### config.mk
export PLATFORM = asap7
export DESIGN_NAME = game_timer_bcd
export DESIGN_NICKNAME = d
export VERILOG_FILES = /design/src/rtl/game_timer_bcd.sv
export SDC_FILE = /design/constraint.sdc
export NUM_CORES = 1
export LEC_CHECK = 0
export BUFFER_PORTS_ARGS = -buffer_cell BUFx4_ASAP7_75t_R
export CAP_MARGIN = 20
export CORE_ASPECT_RATIO = 1.75
export CORE_MARGIN = 1.2
export CORE_UTILIZATION = 55
export CORNER = BC
export DETAILED_ROUTE_END_ITERATION = 10
export PLACE_DENSITY = 0.74
export SYNTH_ARGS = -nofsm -noshare
export SYNTH_HDL_FRONTEND = slang
export SYNTH_SLANG_ARGS = --single-unit
### constraint.sdc
# times in ps, capacitances in fF
create_clock -name clk -period 350 [get_ports clk]
set_clock_uncertainty 15 [all_clocks]
set_input_delay 35 -clock clk [delete_from_list [all_inputs] [get_ports clk]]
set_output_delay 35 -clock clk [all_outputs]
set_load 1 [all_outputs]
### src/rtl/game_timer_bcd.sv
// Game timer: elapsed/best run time in binary and packed BCD, start/pause/over FSM.
// Define GAME_TIMER_BLANK_EN to blank leading zero digits (4'hF) on the BCD outputs.
module game_timer_bcd #(
    parameter int TICK_PERIOD = 25_000_000,
    parameter int NUM_DIGITS  = 4,
    parameter int COUNT_WIDTH = 14,
    parameter int PRESC_WIDTH = 25
) (
    input  logic                    clk,
    input  logic                    resetN,
    input  logic                    start,
    input  logic                    pause,
    input  logic                    game_over,
    input  logic                    clear_best,
    output logic [COUNT_WIDTH-1:0]  elapsed,
    output logic [4*NUM_DIGITS-1:0] elapsed_bcd,
    output logic [COUNT_WIDTH-1:0]  best,
    output logic [4*NUM_DIGITS-1:0] best_bcd,
    output logic                    unit_tick,
    output logic                    new_best,
    output logic                    running,
    output logic                    saturated,
    output logic [1:0]              state
);

    localparam int BW = 4 * NUM_DIGITS;

    function automatic int pow10(input int n);
        int r;
        r = 1;
        for (int i = 0; i < n; i++) r = r * 10;
        return r;
    endfunction

    localparam logic [COUNT_WIDTH-1:0] MAX_COUNT  = COUNT_WIDTH'(pow10(NUM_DIGITS) - 1);
    localparam logic [PRESC_WIDTH-1:0] PRESC_LAST = PRESC_WIDTH'(TICK_PERIOD - 1);

    typedef enum logic [1:0] {
        IDLE   = 2'd0,
        RUN    = 2'd1,
        PAUSED = 2'd2,
        OVER   = 2'd3
    } state_t;

    state_t                 state_q, state_d;
    logic [PRESC_WIDTH-1:0] presc;
    logic [BW-1:0]          elapsed_bcd_q;
    logic [BW-1:0]          best_bcd_q;
    logic                   do_clear;
    logic                   do_count;
    logic                   to_over;
    logic                   wrap;

    // Ripple +1 across digits; never called at the saturation value.
    function automatic logic [BW-1:0] bcd_inc(input logic [BW-1:0] v);
        logic [BW-1:0] r;
        logic          carry;
        logic [3:0]    d;
        r     = v;
        carry = 1'b1;
        for (int i = 0; i < NUM_DIGITS; i++) begin
            d = v[4*i +: 4];
            if (carry) begin
                if (d == 4'd9) begin
                    r[4*i +: 4] = 4'd0;
                end else begin
                    r[4*i +: 4] = d + 4'd1;
                    carry       = 1'b0;
                end
            end
        end
        return r;
    endfunction

    always_ff @(posedge clk or negedge resetN) begin
        if (!resetN) state_q <= IDLE;
        else         state_q <= state_d;
    end

    always_comb begin
        state_d  = state_q;
        do_clear = 1'b0;
        do_count = 1'b0;
        to_over  = 1'b0;
        unique case (state_q)
            IDLE: begin
                if (start) begin
                    state_d  = RUN;
                    do_clear = 1'b1;
                end
            end
            RUN: begin
                if (game_over) begin
                    state_d = OVER;
                    to_over = 1'b1;
                end else if (pause) begin
                    state_d = PAUSED;
                end else begin
                    do_count = 1'b1;
                end
            end
            PAUSED: begin
                if (game_over) begin
                    state_d = OVER;
                    to_over = 1'b1;
                end else if (pause) begin
                    state_d = RUN;
                end
            end
            OVER: begin
                if (start && !game_over) begin
                    state_d  = RUN;
                    do_clear = 1'b1;
                end
            end
            default: state_d = IDLE;
        endcase
    end

    assign wrap = do_count && (presc == PRESC_LAST);

    always_ff @(posedge clk or negedge resetN) begin
        if (!resetN) begin
            presc         <= '0;
            elapsed       <= '0;
            elapsed_bcd_q <= '0;
            saturated     <= 1'b0;
            unit_tick     <= 1'b0;
        end else begin
            unit_tick <= 1'b0;
            if (do_clear) begin
                presc         <= '0;
                elapsed       <= '0;
                elapsed_bcd_q <= '0;
                saturated     <= 1'b0;
            end else if (wrap) begin
                presc     <= '0;
                unit_tick <= 1'b1;
                if (elapsed != MAX_COUNT) begin
                    elapsed       <= elapsed + COUNT_WIDTH'(1);
                    elapsed_bcd_q <= bcd_inc(elapsed_bcd_q);
                    if (elapsed + COUNT_WIDTH'(1) == MAX_COUNT) saturated <= 1'b1;
                end
            end else if (do_count) begin
                presc <= presc + PRESC_WIDTH'(1);
            end
        end
    end

    // A record on the game-over edge takes precedence over clear_best.
    always_ff @(posedge clk or negedge resetN) begin
        if (!resetN) begin
            best       <= '0;
            best_bcd_q <= '0;
            new_best   <= 1'b0;
            running    <= 1'b0;
        end else begin
            new_best <= 1'b0;
            running  <= (state_d == RUN);
            if (to_over && (elapsed > best)) begin
                best       <= elapsed;
                best_bcd_q <= elapsed_bcd_q;
                new_best   <= 1'b1;
            end else if (clear_best) begin
                best       <= '0;
                best_bcd_q <= '0;
            end
        end
    end

    assign state = state_q;

`ifdef GAME_TIMER_BLANK_EN
    function automatic logic [BW-1:0] blank(input logic [BW-1:0] v);
        logic [BW-1:0] r;
        logic          lead;
        r    = v;
        lead = 1'b1;
        for (int i = NUM_DIGITS - 1; i >= 1; i--) begin
            if (lead && (v[4*i +: 4] == 4'd0)) r[4*i +: 4] = 4'hF;
            else                               lead = 1'b0;
        end
        return r;
    endfunction

    assign elapsed_bcd = blank(elapsed_bcd_q);
    assign best_bcd    = blank(best_bcd_q);
`else
    assign elapsed_bcd = elapsed_bcd_q;
    assign best_bcd    = best_bcd_q;
`endif

endmodule

==> Implementation_results.wiki, run 1 <==
{| class="wikitable"
! Metric !! Value
|-
| Peak fanout along the critical path || 40
|-
| Instance area at placement || approximately 110 sq um
|-
| Number of port buffers || 71
|-
| Die Footprint || about 250 sq um
|-
| Final Net Count || between 800 and 900
|-
| Clock tree from TritonCTS || done
|-
| Final period utilization || 0.884
|-
| Slew at the pin closest to its max-slew limit || 203 ps
|-
| Vias in the first global route || 6623
|-
| Post-Layout Inst Area || ~110 sq um
|-
| I/O pin count || 72
|-
| Final setup TNS || 0 ps
|-
| Wire length of the first global-routing pass || 3250 um
|-
| Fillcell total || between 900 and 1000
|-
| Maximum number of buffers from clock root to sink || 2
|-
| Worst setup SP type || flop
|-
| Worst slew margin relative to its limit || 0.365
|-
| Slowest cell on the critical path || DFFASRHQNx1
|-
| Critical setup path kind || flop to flop
|-
| Clock transition at the registers of the reported paths || 22 ps
|-
| Gpl congestion || 0.581
|-
| Floorplan die width || approximately 13 um
|-
| Total number of placement rows || 64
|-
| First-pass detailed-route iteration total || 4
|-
| Remaining DRCs || 0
|-
| Run status || finished, violations left
|-
| Share of post-route cells with drive strength above 1 || 0.324
|-
| Overall track demand over capacity in global routing || 0.0991
|-
| Top cells by area in the synthesized netlist || DFFASRHQNx1 (35%), AO211x2 (7.4%), NOR2x1 (6.2%)
|-
| Total CTS buffers || 9
|-
| Worst skew pair latency || between 50 and 60 ps
|-
| Post-DR wirelength/cell || approximately 2.1 um
|-
| Static Leakage || a little under 60 nW
|-
| Total Routed Length || about 2000 um
|-
| Post-CTS setup buffers || 0
|-
| Root buffer cell || BUFx4
|-
| Worst Path Buf+Inv || 1
|-
| Maximum ir drop on the vdd rail || 6390 uV
|-
| Cell class contributing the biggest share of worst-path delay || flip-flops
|-
| Worst hold path type || input pin to asynchronous set/reset pin
|-
| Synthesized area per cell || between 0.1 and 0.15 sq um
|-
| Post-layout min period || 310 ps
|-
| Worst endpoint data arrival time || approximately 330 ps
|-
| Number of max-slew violations in the final report || 0
|-
| Violations in the final reports || hold timing
|-
| Largest net degree at the start of global routing || 92
|-
| Commonest cells after routing, fill and taps aside || DFFASRHQNx1 (91), TIEHIx1 (91), INVx1 (83), BUFx4 (80), NOR2x1 (70)
|-
| Number of DRC markers after the initial detailed-route iteration || roughly 170
|-
| Pwr dens || between 9000 and 10000 nW/um^2
|-
| Cell area after synthesis || 98.3 sq um
|-
| Effective utilization at floorplan || 0.566
|-
| Cell accounting for the most synthesized area || DFFASRHQNx1
|-
| Finish-stage setup viols || 0
|-
| Die Y || 20.1 um
|-
| Number of H-tree levels || 3
|-
| Final hold violations || 1
|-
| Synthesis Warnings || 1
|-
| Area share of the largest cell type after synthesis || 0.351
|-
| Total clock sinks || 91
|-
| Fraction of registers with async set or reset after synthesis || 1.00
|-
| Vias/cell || about 7
|-
| Critical Path, Cell by Cell || XOR2x2 -> AO221x1 -> OR4x2 -> OAI21x1 -> BUFx6f -> AND2x4 -> AO211x2
|-
| Most used flip-flop cell after synthesis || DFFASRHQNx1
|-
| Category of the worst setup path capture point || flop
|-
| Worst path max stage delay || slightly below 70 ps
|-
| Max-cap violations || 0
|-
| Number of unique standard cell types used by synthesis || a little over 40
|-
| Core outline area || around 170 sq um
|-
| Unrepaired setup endpoints after global routing || no
|-
| ANT cells || 0
|-
| Worst-case hold slack || -0.381 ps
|-
| Seq/Total Area, Yosys || 0.351
|-
| Maximum operating frequency || approximately 3.2 GHz
|-
| Estimated wirelength of the detail-placed design || approximately 1500 um
|-
| Remaining global-route overflow || 0
|-
| Area added between synthesis and finish || 13.0%
|-
| Required time worst endpoint || about 370 ps
|-
| Via count || roughly 7000
|-
| Gate count of the mapped netlist || ~700
|-
| Post-detailed-route count of antenna-violating nets || 0
|-
| Number of synthesized register bits || just over 90
|}
## routing by layer
| layer | GRT usage | wire [um] | vias to the layer above |
|---|---|---|---|
| M1 | - | - | 2637 |
| M2 | 0.197 | 657 | 3949 |
| M3 | 0.233 | 1170 | 371 |
| M4 | 0.0230 | 150 | 58 |
| M5 | 0.0211 | 46 | 0 |
| M6 | 0 | 0 | 0 |
| M7 | 0 | 0 | - |
## sequential cells by signal (all words and copies together), names as in the netlist, 2 cells and up
signal       cells
state            2
elapsed         14
elapsed_bcd     16
best            14
presc           25
best_bcd        16
## cells in the mapped netlist (all sizes together), types with 3 or more instances
cell and count:
AND2 50, AND3 64, AND4 7, AND5 6, AO21 19, AO211 31
AO22 5, AO32 3, AOI21 3, BUF 58, DFFASRHQN 91, INV 85
NAND2 18, NOR2 70, OA21 12, OA211 37, OAI21 28, OR2 10
OR3 38, OR4 21, OR5 16, XNOR2 8, XOR2 17
## what timing repair did
action                                 4_1_cts  5_1_grt
hold buffers                                 1        1
endpoints found under the hold margin        1        2
resized for setup                            0        0
## power by group
group / switching [mW] / leakage (nW) / total, mW / internal, mW
Sequential: 0.0576 / 9.29 / 0.353 / 0.295
Clock: 0.145 / 1.30 / 0.241 / 0.0962
Combinational: 0.299 / 48.3 / 0.504 / 0.205
## layout make-up
cell class              count  area (sq um)  area share
clock buffers              11          1.27      0.0114
clock inverters             5         0.423     0.00381
inverters                  85          3.75      0.0337
multi-input cells         479          54.8       0.493
flip-flops and latches     91          34.5       0.310
well taps                 128          3.73      0.0336
tie cells                  91          3.98      0.0358
repair buffers             86          8.65      0.0778
## through the flow
stage               setup WS [ps]   util  cells  power [mW]
floorplan                    85.2      -    804       0.770
global placement             55.3  0.630    958       0.852
detailed placement           52.9  0.630    958       0.861
CTS                          47.0  0.640    975        1.10
global route                 39.8  0.640    976        1.13
finish                       40.5  0.640    976        1.10
## path summary, 6_finish.rpt
path	startpoint	end	slack, ps	cells after the start
worst min register to register	elapsed_bcd[9]	elapsed_bcd[9]	30	1
worst max-delay path	elapsed[8]	best_bcd[8]	40	7
worst min-delay path	resetN	best_bcd[7]	-0.4	2
max in group asynchronous	resetN	presc[5]	261	2
worst max register to register	elapsed[8]	best_bcd[8]	40	7
min in group clk	start	state[0]	5	3
## cells by family after synthesis
family	Yosys count	synth area share
AO/OA/AOI/OAI	148	0.212
other	1	0.000445
buffers and inverters	143	0.0909
adder cells (fa/ha/maj)	2	0.00267
AND/OR/NAND/NOR	304	0.302
XOR/XNOR	25	0.0411
flip-flops	91	0.351
(Power assumes the default switching activity.)
==> run 2: changes to the inputs <==
CELL_PAD_IN_SITES_DETAIL_PLACEMENT = 1   (was not set)
CELL_PAD_IN_SITES_GLOBAL_PLACEMENT = 2   (was not set)
CORE_UTILIZATION = 41   (was 55)
PLACE_DENSITY = 0.8   (was 0.74)
==> run 2 against run 1 <==
- the flow now finishes without violations
- worst setup slack improved by 4.1 ps
- sequential power down 1%
- wire length rose by 13%
- design area increased by 1.5%
- critical path type unchanged
- largest power group unchanged
- highest routed layer unchanged
==> Implementation_results.wiki, run 2 (synthesized netlist as in run 1, its figures left out) <==
{| class="wikitable"
! Metric !! Value
|-
| Post-DR wirelength/cell || 2.27 um (was 2.08 um)
|-
| Die Footprint || 323 sq um (was 251 sq um)
|-
| Static Leakage || 60.4 nW (was 58.9 nW)
|-
| Remaining DRCs || 0 (unchanged)
|-
| Fillcell total || 1561 (was 927)
|-
| Total Routed Length || 2290 um (was 2030 um)
|-
| Post-layout min period || 305 ps (was 310 ps)
|-
| Max-cap violations || 0 (unchanged)
|-
| Final Net Count || 858 (was 849)
|-
| Vias in the first global route || 6959 (was 6623)
|-
| Via count || 7142 (was 7015)
|-
| Area added between synthesis and finish || 14.7% (was 13.0%)
|-
| Worst endpoint data arrival time || 328 ps (was 331 ps)
|-
| First-pass detailed-route iteration total || 3 (was 4)
|-
| Run status || finished, final reports clean (was finished, violations left)
|-
| Effective utilization at floorplan || 0.418 (was 0.566)
|-
| Count of hold buffers inserted by post-cts repair || 2 (was 1)
|-
| Die Y || 22.9 um (was 20.1 um)
|-
| Critical setup path kind || flop to flop (unchanged)
|-
| Slew at the pin closest to its max-slew limit || 217 ps (was 203 ps)
|-
| I/O pin count || 72 (unchanged)
|-
| Largest net degree at the start of global routing || 92 (unchanged)
|-
| Estimated wirelength of the detail-placed design || 1700 um (was 1480 um)
|-
| Core Util, Final || 0.480 (was 0.640)
|-
| Required time worst endpoint || 373 ps (was 372 ps)
|-
| Number of H-tree levels || 3 (unchanged)
|-
| Worst skew pair latency || 50 ps (about the same)
|-
| Final setup TNS || 0 ps (unchanged)
|-
| Flip-flop and latch area || 34.5 sq um (unchanged)
|-
| Length of routed M3 wiring || 1350 um (was 1170 um)
|-
| Unrepaired setup endpoints after global routing || no (unchanged)
|-
| Total number of placement rows || 75 (was 64)
|-
| Total clock sinks || 91 (unchanged)
|-
| Overall track demand over capacity in global routing || 0.0884 (was 0.0991)
|-
| Number of DRC markers after the initial detailed-route iteration || 103 (was 168)
|-
| Remaining global-route overflow || 0 (unchanged)
|-
| Root buffer cell || BUFx4 (unchanged)
|-
| ANT cells || 0 (unchanged)
|-
| M2 Wirelength || 751 um (was 657 um)
|-
| Total CTS buffers || 9 (unchanged)
|-
| Worst setup SP type || flop (unchanged)
|-
| Core outline area || 235 sq um (was 174 sq um)
|-
| Largest register FFs || 25 (unchanged)
|-
| Post-Layout Inst Area || 113 sq um (was 111 sq um)
|-
| Worst hold path type || input pin to asynchronous set/reset pin (unchanged)
|-
| Gpl congestion || 0.551 (was 0.581)
|-
| Instance area at placement || 111 sq um (was 109 sq um)
|-
| Maximum operating frequency || 3.27 GHz (was 3.23 GHz)
|-
| Post-detailed-route count of antenna-violating nets || 0 (unchanged)
|-
| Floorplan die width || 14.1 um (was 12.5 um)
|-
| Number of max-slew violations in the final report || 0 (unchanged)
|-
| Share of post-route cells with drive strength above 1 || 0.331 (was 0.324)
|-
| Final period utilization || 0.873 (was 0.884)
|-
| Pwr dens || 10000 nW/um^2 (was 9880 nW/um^2)
|-
| Routed wire length on M4 || 115 um (was 150 um)
|-
| Area of combinational cells with multiple inputs || 54.8 sq um (unchanged)
|-
| Final hold violations || 0 (was 1)
|-
| Clock transition at the registers of the reported paths || 21 ps (was 22 ps)
|-
| Post-CTS setup buffers || 0 (unchanged)
|-
| Top reg by flops || presc (unchanged)
|-
| Number of port buffers || 71 (unchanged)
|-
| Total of cells resized after clock tree synthesis || 0 (unchanged)
|-
| Worst slew margin relative to its limit || 0.322 (was 0.365)
|-
| Vias/cell || 7.09 (was 7.19)
|-
| Commonest cells after routing, fill and taps aside || DFFASRHQNx1 (91), TIEHIx1 (91), INVx1 (83), BUFx4 (80), NOR2x1 (70) (unchanged)
|-
| Maximum ir drop on the vdd rail || 4360 uV (was 6390 uV)
|-
| Maximum number of buffers from clock root to sink || 2 (unchanged)
|-
| Finish-stage setup viols || 0 (unchanged)
|-
| Category of the worst setup path capture point || flop (unchanged)
|-
| Peak fanout along the critical path || 33 (was 40)
|-
| Clock tree from TritonCTS || done (unchanged)
|-
| Wire length of the first global-routing pass || 3610 um (was 3250 um)
|}
## run 2: where the power goes
part / switching [mW] / leakage, nW / internal [mW]
sequential: 0.0541 / 9.29 / 0.295
combinational: 0.308 / 49.6 / 0.209
clock: 0.137 / 1.53 / 0.124
total: 0.499 / 60.4 / 0.628
## run 2: path summary, 6_finish.rpt
check                                start              end  slack (ps)  cells after the start
max                            elapsed[11]      best_bcd[1]          45                      7
min                                 resetN      best_bcd[3]           1                      2
min reg2reg                elapsed_bcd[15]  elapsed_bcd[15]          30                      1
min in group clk                     start         state[0]           5                      3
max in group asynchronous           resetN        saturated         255                      2
max reg2reg                    elapsed[11]      best_bcd[1]          45                      7
## run 2: critical path: stages, from the launching register on
cell and delay [ps]:
DFFASRHQNx1 75, XOR2x1 27, OR4x1 32, OR4x2 40, OAI21x1 22, BUFx6f 26, AND2x4 21, AO211x2 15
## run 2: final cells by class
type	instances	share of cell area
Timing Repair Buffer	95	0.0837
Tap cell	150	0.0388
Inverter	85	0.0332
Clock inverter	2	0.00168
Sequential cell	91	0.306
Multi-Input combinational cell	479	0.486
Tie cell	91	0.0353
Clock buffer	14	0.0151
## run 2: layer usage
layer	vias up	global-route usage	share of wire
M1	2654	-	-
M2	4148	0.164	0.33
M3	284	0.213	0.59
M4	56	0.0161	0.050
M5	0	0.0290	0.028
M6	0	0	0
M7	-	0	0
## run 2: per-stage QoR
stage	cells	hold WS (ps)	worst slack, ps	total power [mW]
5_1_grt	1007	0.396	37.4	1.17
4_1_cts	1007	0.995	50.5	1.13
6_report	1007	0.966	44.5	1.13
3_3_place_gp	989	29.7	57.8	0.865
3_5_place_dp	989	30.8	53.9	0.874
2_1_floorplan	804	3.10	85.2	0.770
==> run 3: changes to the inputs <==
RECOVER_POWER = 50   (was not set)
==> run 3 against run 2 <==
- the flow now finishes with violations (slew limit)
- design area about the same
- clock-buffer cell count stayed put
- sequential power hardly changed
- register-to-register slack about the same
- combinational power hardly changed
- global-route usage unchanged
- total power hardly changed
- cell count unchanged
- fmax stayed put
- critical endpoint unchanged
- largest cell class unchanged
- largest power group unchanged
==> Implementation_results.wiki, run 3 (synthesized netlist as in run 1, its figures left out) <==
{| class="wikitable"
! Metric !! Value
|-
| Run status || finished, violations left (was finished, final reports clean)
|-
| Clock transition at the registers of the reported paths || 20 ps (was 21 ps)
|-
| Floorplan die width || 14.1 um (unchanged)
|-
| Core outline area || 235 sq um (unchanged)
|-
| Remaining global-route overflow || 0 (unchanged)
|-
| Worst-case hold slack || 4.61 ps (was 0.966 ps)
|-
| Gpl congestion || 0.551 (unchanged)
|-
| Maximum ir drop on the vdd rail || 4360 uV (about the same)
|-
| I/O pin count || 72 (unchanged)
|-
| Worst hold path type || input pin to flop (was input pin to asynchronous set/reset pin)
|-
| Number of DRC markers after the initial detailed-route iteration || 103 (unchanged)
|-
| Length of routed M3 wiring || 1350 um (unchanged)
|-
| Final Net Count || 858 (unchanged)
|-
| Total Routed Length || 2290 um (unchanged)
|-
| Effective utilization at floorplan || 0.418 (unchanged)
|-
| Peak fanout along the critical path || 33 (unchanged)
|-
| Final setup TNS || 0 ps (unchanged)
|-
| Total clock sinks || 91 (unchanged)
|-
| Worst hold path startpoint || start
|-
| Vias in the first global route || 6959 (unchanged)
|-
| Vias/cell || 7.09 (unchanged)
|-
| Overall track demand over capacity in global routing || 0.0884 (unchanged)
|-
| Total of cells resized after clock tree synthesis || 0 (unchanged)
|-
| Fillcell total || 1562 (was 1561)
|-
| Final hold violations || 0 (unchanged)
|-
| Post-detailed-route count of antenna-violating nets || 0 (unchanged)
|-
| Finish-stage setup viols || 0 (unchanged)
|-
| Estimated wirelength of the detail-placed design || 1700 um (unchanged)
|-
| Top reg by flops || presc (unchanged)
|-
| Category of the worst setup path capture point || flop (unchanged)
|-
| Worst setup SP type || flop (unchanged)
|-
| Worst endpoint data arrival time || 328 ps (about the same)
|-
| Area added between synthesis and finish || 14.7% (about the same)
|-
| Clock tree from TritonCTS || done (unchanged)
|-
| ANT cells || 0 (unchanged)
|-
| Number of max-slew violations in the final report || 27 (was 0)
|-
| Number of H-tree levels || 3 (unchanged)
|-
| Highest metal layer with signal wires || M5 (unchanged)
|-
| R2R setup slack || 45 ps (about the same)
|-
| Die Y || 22.9 um (unchanged)
|-
| Static Leakage || 60.3 nW (was 60.4 nW)
|-
| Area of combinational cells with multiple inputs || 54.8 sq um (unchanged)
|-
| Via count || 7142 (unchanged)
|-
| Sink of the worst hold path || state[0]
|-
| Remaining DRCs || 0 (unchanged)
|-
| Final period utilization || 0.873 (unchanged)
|-
| Cell depth of the worst hold path || 3
|-
| Post-DR wirelength/cell || 2.27 um (unchanged)
|-
| Number of port buffers || 71 (unchanged)
|-
| Post-layout min period || 305 ps (unchanged)
|-
| Total number of placement rows || 75 (unchanged)
|-
| Largest register FFs || 25 (unchanged)
|-
| Worst slew margin relative to its limit || -0.0421 (was 0.322)
|-
| Terminus of the critical flop-to-flop path || best_bcd[1] (unchanged)
|-
| Total CTS buffers || 9 (unchanged)
|-
| Required time worst endpoint || 373 ps (about the same)
|-
| Share of post-route cells with drive strength above 1 || 0.330 (was 0.331)
|-
| M2 Wirelength || 750 um (was 751 um)
|-
| Slew at the pin closest to its max-slew limit || 333 ps (was 217 ps)
|-
| Post-CTS setup buffers || 0 (unchanged)
|-
| Unrepaired setup endpoints after global routing || no (unchanged)
|-
| R2R cell count || 7 (unchanged)
|-
| Flip-flop and latch area || 34.5 sq um (unchanged)
|-
| Maximum operating frequency || 3.27 GHz (unchanged)
|-
| Launch point of the worst reg-to-reg path || elapsed[11] (unchanged)
|-
| Critical setup path kind || flop to flop (unchanged)
|-
| Maximum number of buffers from clock root to sink || 2 (unchanged)
|-
| Wire length of the first global-routing pass || 3610 um (unchanged)
|-
| Max-cap violations || 0 (unchanged)
|-
| Commonest cells after routing, fill and taps aside || DFFASRHQNx1 (91), TIEHIx1 (91), INVx1 (84), BUFx4 (79), NOR2x1 (70) (was DFFASRHQNx1 (91), TIEHIx1 (91), INVx1 (83), BUFx4 (80), NOR2x1 (70))
|-
| Largest net degree at the start of global routing || 92 (unchanged)
|-
| Routed wire length on M4 || 115 um (unchanged)
|-
| Pwr dens || 10000 nW/um^2 (about the same)
|-
| Violations in the final reports || slew limit
|-
| Die Footprint || 323 sq um (unchanged)
|-
| First-pass detailed-route iteration total || 3 (unchanged)
|-
| Root buffer cell || BUFx4 (unchanged)
|-
| Worst skew pair latency || 50 ps (about the same)
|}
## run 3: cell count changes in the layout (fill, tap and decap cells not counted)
| cell | delta |
|---|---|
| BUFx2 | +1 |
| INVx2 | -1 |
| BUFx4 | -1 |
| INVx1 | +1 |
## run 3: power breakdown
| group | total, mW | switching, mW | internal [mW] |
|---|---|---|---|
| sequential | 0.349 | 0.0539 | 0.295 |
| clock | 0.261 | 0.137 | 0.124 |
| combinational | 0.516 | 0.308 | 0.209 |
| total | 1.13 | 0.499 | 0.628 |
## run 3: through the flow
| step | utilization | power [mW] | instances | worst slack [ps] | area [sq um] |
|---|---|---|---|---|---|
| after floorplan | - | 0.770 | 804 | 85.2 | 102 |
| after global placement | 0.471 | 0.865 | 989 | 57.8 | 111 |
| after detailed placement | 0.471 | 0.874 | 989 | 53.9 | 111 |
| after CTS | 0.480 | 1.13 | 1007 | 50.5 | 113 |
| after global routing | 0.479 | 1.17 | 1007 | 37.4 | 113 |
| final | 0.479 | 1.13 | 1007 | 44.5 | 113 |
## run 3: critical path, cell delays in order (launching register included)
cell         delay (ps)
DFFASRHQNx1          75
XOR2x1               27
OR4x1                32
OR4x2                40
OAI21x1              22
BUFx6f               26
AND2x4               21
AO211x2              15
## run 3: final cells by class
class                           count  share of cell area
Sequential cell                    91               0.306
Clock buffer                       14              0.0151
Multi-Input combinational cell    479               0.486
Tap cell                          150              0.0388
Clock inverter                      2             0.00168
Timing Repair Buffer               95              0.0834
Inverter                           85              0.0331
Tie cell                           91              0.0353
## run 3: routing by layer
metal / global-route usage / vias to the layer above
M1: - / 2654
M2: 0.164 / 4148
M3: 0.213 / 284
M6: 0 / 0
M7: 0 / -
M5: 0.0290 / 0
M4: 0.0161 / 56
## run 3: how the worst max path moves through the flow
stage | cells after the start | endpoint | startpoint
3_3_place_gp | 7 | best_bcd[5] | elapsed[11]
4_1_cts | 7 | best_bcd[1] | elapsed[11]
2_1_floorplan | 8 | saturated | elapsed[3]
5_1_grt | 7 | best_bcd[7] | elapsed[11]
6_report | 7 | best_bcd[1] | elapsed[11]
3_5_place_dp | 7 | best_bcd[7] | elapsed[11]
## run 3: repair_timing
action                                  CTS  global route
hold buffers                              2             0
hold endpoints to repair                  5             0
endpoints found under the setup margin    0             0
